<file path="config.mk">
export PLATFORM = asap7
export DESIGN_NAME = cpu_clk_ctrl_flat
export DESIGN_NICKNAME = d
export VERILOG_FILES = /design/src/rtl/cpu_clk_ctrl_if.sv /design/src/rtl/cpu_clk_ctrl.sv /design/src/flat_wrapper.sv
export SDC_FILE = /design/constraint.sdc
export NUM_CORES = 1
export LEC_CHECK = 0
export BUFFER_PORTS_ARGS = -buffer_cell BUFx3_ASAP7_75t_R
export CAP_MARGIN = 20
export CORE_ASPECT_RATIO = 2
export CORE_MARGIN = 1
export CORE_UTILIZATION = 60
export CORNER = TC
export CTS_CLUSTER_DIAMETER = 20
export DETAILED_ROUTE_END_ITERATION = 8
export PLACE_DENSITY = 0.91
export SYNTH_ARGS = -nofsm -noshare
export SYNTH_HDL_FRONTEND = slang
export SYNTH_SLANG_ARGS = --single-unit
</file>
<file path="constraint.sdc">
# times in ps, capacitances in fF
create_clock -name clk -period 400 [get_ports clk]
set_clock_uncertainty 5 [all_clocks]
set_input_delay 20 -clock clk [delete_from_list [all_inputs] [get_ports clk]]
set_output_delay 20 -clock clk [all_outputs]
set_load 5 [all_outputs]
</file>
<file path="src/rtl/cpu_clk_ctrl_if.sv">
// Switch/button inputs and CPU-facing control outputs of the clock-enable controller.
// master drives the raw switches and observes the outputs; slave is the controller side.
interface cpu_clk_ctrl_if;
    logic        sw_go;
    logic        sw_rst;
    logic        sw_speed;
    logic        btn_step;
    logic        cpu_ce;
    logic        cpu_rst;
    logic [1:0]  speed_sel;
    logic        running;
    logic [31:0] ce_count;

    modport master (
        output sw_go, sw_rst, sw_speed, btn_step,
        input  cpu_ce, cpu_rst, speed_sel, running, ce_count
    );

    modport slave (
        input  sw_go, sw_rst, sw_speed, btn_step,
        output cpu_ce, cpu_rst, speed_sel, running, ce_count
    );
endinterface

</file>
<file path="src/rtl/cpu_clk_ctrl.sv">
// Run/pause/step and speed controller emitting a one-cycle CPU clock enable; CPU_CE_COUNT_EN adds a pulse counter.
// cpu_ce/cpu_rst are registered one cycle after their cause; no backpressure, the enable is free-running.
module cpu_clk_ctrl #(
    parameter int BASE_DIV   = 100_000_000,
    parameter int DEB_CYCLES = 1_000_000
) (
    input  logic             clk,
    input  logic             rst_n,
    cpu_clk_ctrl_if.slave    bus
);

    localparam int DW = (DEB_CYCLES > 1) ? $clog2(DEB_CYCLES + 1) : 1;

    typedef enum logic [1:0] {
        ST_PAUSE = 2'd0,
        ST_RUN   = 2'd1,
        ST_STEP  = 2'd2
    } state_t;

    // Input bit order: 0 go, 1 rst, 2 speed, 3 step.
    logic [3:0]    raw;
    logic [3:0]    sync1_q, sync1_d;
    logic [3:0]    sync2_q, sync2_d;
    logic [3:0]    lvl_q, lvl_d;
    logic [1:0]    lvl_prev_q, lvl_prev_d;
    logic [DW-1:0] deb_cnt_q [4];
    logic [DW-1:0] deb_cnt_d [4];

    state_t        state_q, state_d;
    logic [31:0]   presc_q, presc_d;
    logic [1:0]    speed_sel_q, speed_sel_d;
    logic          cpu_ce_q, cpu_ce_d;
    logic          cpu_rst_q, cpu_rst_d;
    logic          running_q, running_d;

    logic          go_lvl, rst_lvl, spd_rise, step_rise;
    logic [31:0]   divisor;
    logic          term;

    assign raw = {bus.btn_step, bus.sw_speed, bus.sw_rst, bus.sw_go};

    always_comb begin
        sync1_d    = raw;
        sync2_d    = sync1_q;
        lvl_d      = lvl_q;
        lvl_prev_d = lvl_q[3:2];
        for (int i = 0; i < 4; i++) begin
            deb_cnt_d[i] = '0;
            // Any sample agreeing with the accepted level restarts the count.
            if (sync2_q[i] != lvl_q[i]) begin
                if (deb_cnt_q[i] == DW'(DEB_CYCLES - 1)) begin
                    lvl_d[i] = sync2_q[i];
                end else begin
                    deb_cnt_d[i] = deb_cnt_q[i] + 1'b1;
                end
            end
        end
    end

    assign go_lvl    = lvl_q[0];
    assign rst_lvl   = lvl_q[1];
    assign spd_rise  = lvl_q[2] & ~lvl_prev_q[0];
    assign step_rise = lvl_q[3] & ~lvl_prev_q[1];

    assign divisor = 32'(BASE_DIV) << speed_sel_q;
    // A speed change in the same cycle suppresses the terminal count.
    assign term    = (state_q == ST_RUN) && (presc_q == divisor - 32'd1) && !spd_rise;

    always_comb begin
        state_d = state_q;
        if (rst_lvl || cpu_rst_q) begin
            state_d = ST_PAUSE;
        end else begin
            case (state_q)
                ST_PAUSE: begin
                    if (go_lvl) begin
                        state_d = ST_RUN;
                    end else if (step_rise) begin
                        state_d = ST_STEP;
                    end
                end
                ST_RUN: begin
                    if (!go_lvl) begin
                        state_d = ST_PAUSE;
                    end
                end
                default: state_d = ST_PAUSE;
            endcase
        end

        presc_d = '0;
        if (state_q == ST_RUN && state_d == ST_RUN && !spd_rise && !cpu_rst_q) begin
            presc_d = term ? 32'd0 : presc_q + 32'd1;
        end

        speed_sel_d = spd_rise ? speed_sel_q + 2'd1 : speed_sel_q;
        cpu_ce_d    = rst_lvl || term || (state_q == ST_STEP);
        cpu_rst_d   = rst_lvl;
        running_d   = (state_d == ST_RUN);
    end

    always_ff @(posedge clk) begin
        if (!rst_n) begin
            sync1_q     <= '0;
            sync2_q     <= '0;
            lvl_q       <= '0;
            lvl_prev_q  <= '0;
            for (int i = 0; i < 4; i++) begin
                deb_cnt_q[i] <= '0;
            end
            state_q     <= ST_PAUSE;
            presc_q     <= '0;
            speed_sel_q <= '0;
            cpu_ce_q    <= 1'b0;
            cpu_rst_q   <= 1'b0;
            running_q   <= 1'b0;
        end else begin
            sync1_q     <= sync1_d;
            sync2_q     <= sync2_d;
            lvl_q       <= lvl_d;
            lvl_prev_q  <= lvl_prev_d;
            for (int i = 0; i < 4; i++) begin
                deb_cnt_q[i] <= deb_cnt_d[i];
            end
            state_q     <= state_d;
            presc_q     <= presc_d;
            speed_sel_q <= speed_sel_d;
            cpu_ce_q    <= cpu_ce_d;
            cpu_rst_q   <= cpu_rst_d;
            running_q   <= running_d;
        end
    end

`ifdef CPU_CE_COUNT_EN
    logic [31:0] ce_count_q, ce_count_d;

    // Reset-hold enables are not real instruction cycles, so they are not counted.
    always_comb begin
        ce_count_d = ce_count_q;
        if (cpu_ce_q && !cpu_rst_q) begin
            ce_count_d = ce_count_q + 32'd1;
        end
    end

    always_ff @(posedge clk) begin
        if (!rst_n) begin
            ce_count_q <= '0;
        end else begin
            ce_count_q <= ce_count_d;
        end
    end

    assign bus.ce_count = ce_count_q;
`else
    assign bus.ce_count = '0;
`endif

    assign bus.cpu_ce    = cpu_ce_q;
    assign bus.cpu_rst   = cpu_rst_q;
    assign bus.speed_sel = speed_sel_q;
    assign bus.running   = running_q;

endmodule

</file>
<file path="src/flat_wrapper.sv">
// flat-port wrapper written by rule: the top's interface ports become plain ports
module cpu_clk_ctrl_flat 
#(
    parameter int BASE_DIV   = 100_000_000,
    parameter int DEB_CYCLES = 1_000_000
)
  (clk, rst_n, bus_sw_go, bus_sw_rst, bus_sw_speed, bus_btn_step, bus_cpu_ce, bus_cpu_rst, bus_speed_sel, bus_running, bus_ce_count);
  cpu_clk_ctrl_if bus_i ();
  input  logic clk;
  input  logic rst_n;
  input wire logic [$bits(bus_i.sw_go)-1:0] bus_sw_go;
  input wire logic [$bits(bus_i.sw_rst)-1:0] bus_sw_rst;
  input wire logic [$bits(bus_i.sw_speed)-1:0] bus_sw_speed;
  input wire logic [$bits(bus_i.btn_step)-1:0] bus_btn_step;
  output wire logic [$bits(bus_i.cpu_ce)-1:0] bus_cpu_ce;
  output wire logic [$bits(bus_i.cpu_rst)-1:0] bus_cpu_rst;
  output wire logic [$bits(bus_i.speed_sel)-1:0] bus_speed_sel;
  output wire logic [$bits(bus_i.running)-1:0] bus_running;
  output wire logic [$bits(bus_i.ce_count)-1:0] bus_ce_count;
  assign bus_i.sw_go = bus_sw_go;
  assign bus_i.sw_rst = bus_sw_rst;
  assign bus_i.sw_speed = bus_sw_speed;
  assign bus_i.btn_step = bus_btn_step;
  assign bus_cpu_ce = bus_i.cpu_ce;
  assign bus_cpu_rst = bus_i.cpu_rst;
  assign bus_speed_sel = bus_i.speed_sel;
  assign bus_running = bus_i.running;
  assign bus_ce_count = bus_i.ce_count;
  cpu_clk_ctrl #(.BASE_DIV(BASE_DIV), .DEB_CYCLES(DEB_CYCLES)) u_core (.clk(clk), .rst_n(rst_n), .bus(bus_i));
endmodule
</file>
==> metrics.txt <==
CORE AREA=140 um2; Power Dens Cells=9580 mW/mm2; Clock transition at path regs=16 ps; Via density=6.84; Root Buffer=BUFx4; Synth-to-Final Area Change=13.0%; period utilization=93.6%; Synth area leader=DFFHQNx1; Comb pwr share=2.3%; I/O pins=43; combinational family with the most area after synthesis=simple AND/OR/NAND/NOR gates; Fmax achieved=2.67 GHz; worst vdd ir=3.47 mV; die footprint=196 um2; slack of the worst reg-to-reg path=25 ps; layout cell share with drive strength beyond 1=26.7%; Final Critical Period=375 ps; Yosys warnings=1; vias in the first global route=5264; CTS sink cnt=132; Antenna Nets Post-Route=0; share of power burned in registers=43.0%; CP top delay family=simple AND/OR/NAND/NOR gates; post-synth top area share=45.3%; Netlist cell types=31; clock buffer depth=2; Hold Path End=u_core.lvl_q[3]; Syn Std Cell Area=84.9 um2; DR pass1 iterations=4; Detailed Route WL=1.39 mm; NumNets Final=670; switching portion of total power=20.9%; Synth area leaders=DFFHQNx1, AND3x1, NAND2x1; CTS tree=built; average wire per standard cell=1.74 um; Final Power=918 uW; post-synthesis instance total=629; Commonest cells post-synth=DFFHQNx1, AND3x1, NAND2x1, BUFx2, OR3x1; Hold Violations, Final=0; post-synthesis xor/xnor area fraction=6.25%; most numerous cell in the Yosys netlist=DFFHQNx1; die height=18.8 um; post-synthesis sequential area ratio=45.3%; number of core rows=62; HP Start=rst_n; Arr. time, crit path=439 ps; Total Neg Setup Slack=0 ps; most common flop cell mapped by yosys=DFFHQNx1; Avg Cell Area, Syn=0.135 um2; r2r endpoint=u_core.deb_cnt_q[0][19]; die width=10.4 um; r2r startpoint=u_core.deb_cnt_q[0][0]; worst path bufs/invs=0; Vias=5481; startpoint types=flop; Crit. End Element=flop; complex-gate fraction of the synthesized area=6.54%; crit-path cells=OR5x1, OR5x1, OR4x1, OR4x1, XOR2x2, AND2x2; DP Cell Count=750; Simple-Gate Fraction of Synth Area=35.5%; first-pass GRT wire length=2.30 mm; HPWL after DPL=872 um; R2R depth=6; max_cap viols=0; run status=finished clean; post-synthesis register bit count=132; IO Port Bufs=10; Adder-Cell Fraction of Synth Area=0%; Crit Path Class=flop to flop; Synth async-reset ratio=0%; CP peak stage delay=69 ps; Inserted Clock Buffers=17; grt ovf=0; CP max stage cell=DFFHQNx1; Residual DRC=0; pin count of the biggest net entering global routing=33; non-filler cells in the finished layout=801; unrepaired setup endpoints after global routing=no; actual slew at the worst max-slew pin=123 ps; Clk Latency, worst-skew pair=84 ps; HP Class=primary input to flop; Leak=0.0888 uW; Max Transition Viols Final=0; RePlAce Congestion=0.546; switching power=192 uW; Rel. slew slack=61.5%; n_diodes=0; CP Launch Point=u_core.deb_cnt_q[0][0]; clock share of power=54.8%; P_int=726 uW; H-Tree Level Count=4; Iteration-0 DRC Markers=198; CP required=464 ps; WP depth=6; crit path max fanout=5; setup violators final=0; hold depth=4; GRT Total Usage=8.68%; Starting Density=60.6%
==> logic make-up after synthesis <==
| kind of cell | count (synthesis) |
|---|---|
| compound gates | 49 |
| other cells | 1 |
| flops | 132 |
| simple gates | 328 |
| buf+inv | 86 |
| xor+xnor | 33 |
==> layout by cell type (no fill, tap or decap), types with 27 or more instances in the layout <==
master    count
DFFHQNx1    132
AND3x1       73
NAND2x1      69
OR3x1        44
INVx1        33
OR2x2        32
TIELOx1      32
AND4x1       31
XOR2x2       27
AND2x2       27
==> final cells by class <==
class / instances / area, um2
timing repair buffer: 37 / 2.96
fill: 578 / 44.2
inverter: 34 / 1.50
tie: 32 / 1.40
clock inverter: 7 / 0.948
tap: 124 / 3.62
multi-input combinational: 410 / 41.0
clock buffer: 25 / 5.95
sequential: 132 / 38.5
==> per-layer routing <==
layer,vias to the layer above,routed length [um],part of all wire (%),track usage [%]
M7,-,0,0,0
M6,0,0,0,0
M5,0,35,2.5,2.56
M4,63,86,6.2,2.70
M3,249,762,55,18.9
M2,2979,506,36,17.9
M1,2190,-,-,-
==> through the flow <==
| stage | util, % | setup WS, ps | hold slack, ps | instance area, um2 |
|---|---|---|---|---|
| global route | 68.4 | 17.3 | 12.7 | 95.9 |
| detailed placement | 62.5 | 28.6 | 36.5 | 87.6 |
| floorplan | - | 41.3 | 21.0 | 86.3 |
| global placement | 62.5 | 33.6 | 36.3 | 87.6 |
| finish | 68.4 | 25.5 | 15.4 | 95.9 |
| CTS | 68.4 | 26.6 | 12.9 | 95.9 |
==> worst register-to-register path: stages (launching register included) <==
cell      delay, ps
DFFHQNx1         69
OR5x1            62
OR5x1            67
OR4x1            56
OR4x1            47
XOR2x2           36
AND2x2           19
==> worst max-delay path by stage <==
stage	endpoint	slack [ps]
floorplan	u_core.presc_q[31]	41
global placement	u_core.deb_cnt_q[0][19]	34
detailed placement	u_core.deb_cnt_q[0][19]	29
CTS	u_core.deb_cnt_q[0][19]	27
global route	u_core.deb_cnt_q[0][19]	17
finish	u_core.deb_cnt_q[0][19]	25
==> registers in the layout (all words and copies together) (netlist names) <==
| signal | count |
|---|---|
| u_core.deb_cnt_q | 80 |
| u_core.presc_q | 32 |
| u_core.sync2_q | 4 |
| u_core.bus.speed_sel | 2 |
| u_core.lvl_prev_q | 2 |
| u_core.lvl_q | 4 |
| u_core.bus.cpu_ce | 1 |
| u_core.state_q | 1 |
| u_core.bus.running | 1 |
| u_core.bus.cpu_rst | 1 |
| u_core.sync1_q | 4 |
==> power groups by stage <==
stage | Combinational, uW | Clock (uW) | Sequential [uW]
floorplan | 21.3 | 0 | 407
global placement | 17.2 | 0 | 407
detailed placement | 17.3 | 0 | 407
CTS | 20.5 | 504 | 395
global route | 21.8 | 516 | 394
finish | 21.0 | 503 | 395
==> what timing repair did <==
item,4_1_cts,5_1_grt
hold buffers,19,0
gates resized for setup,0,0
endpoints found under the setup margin,0,0
endpoints found under the hold margin,26,0
setup buffers,0,0
(Power assumes the default switching activity.)
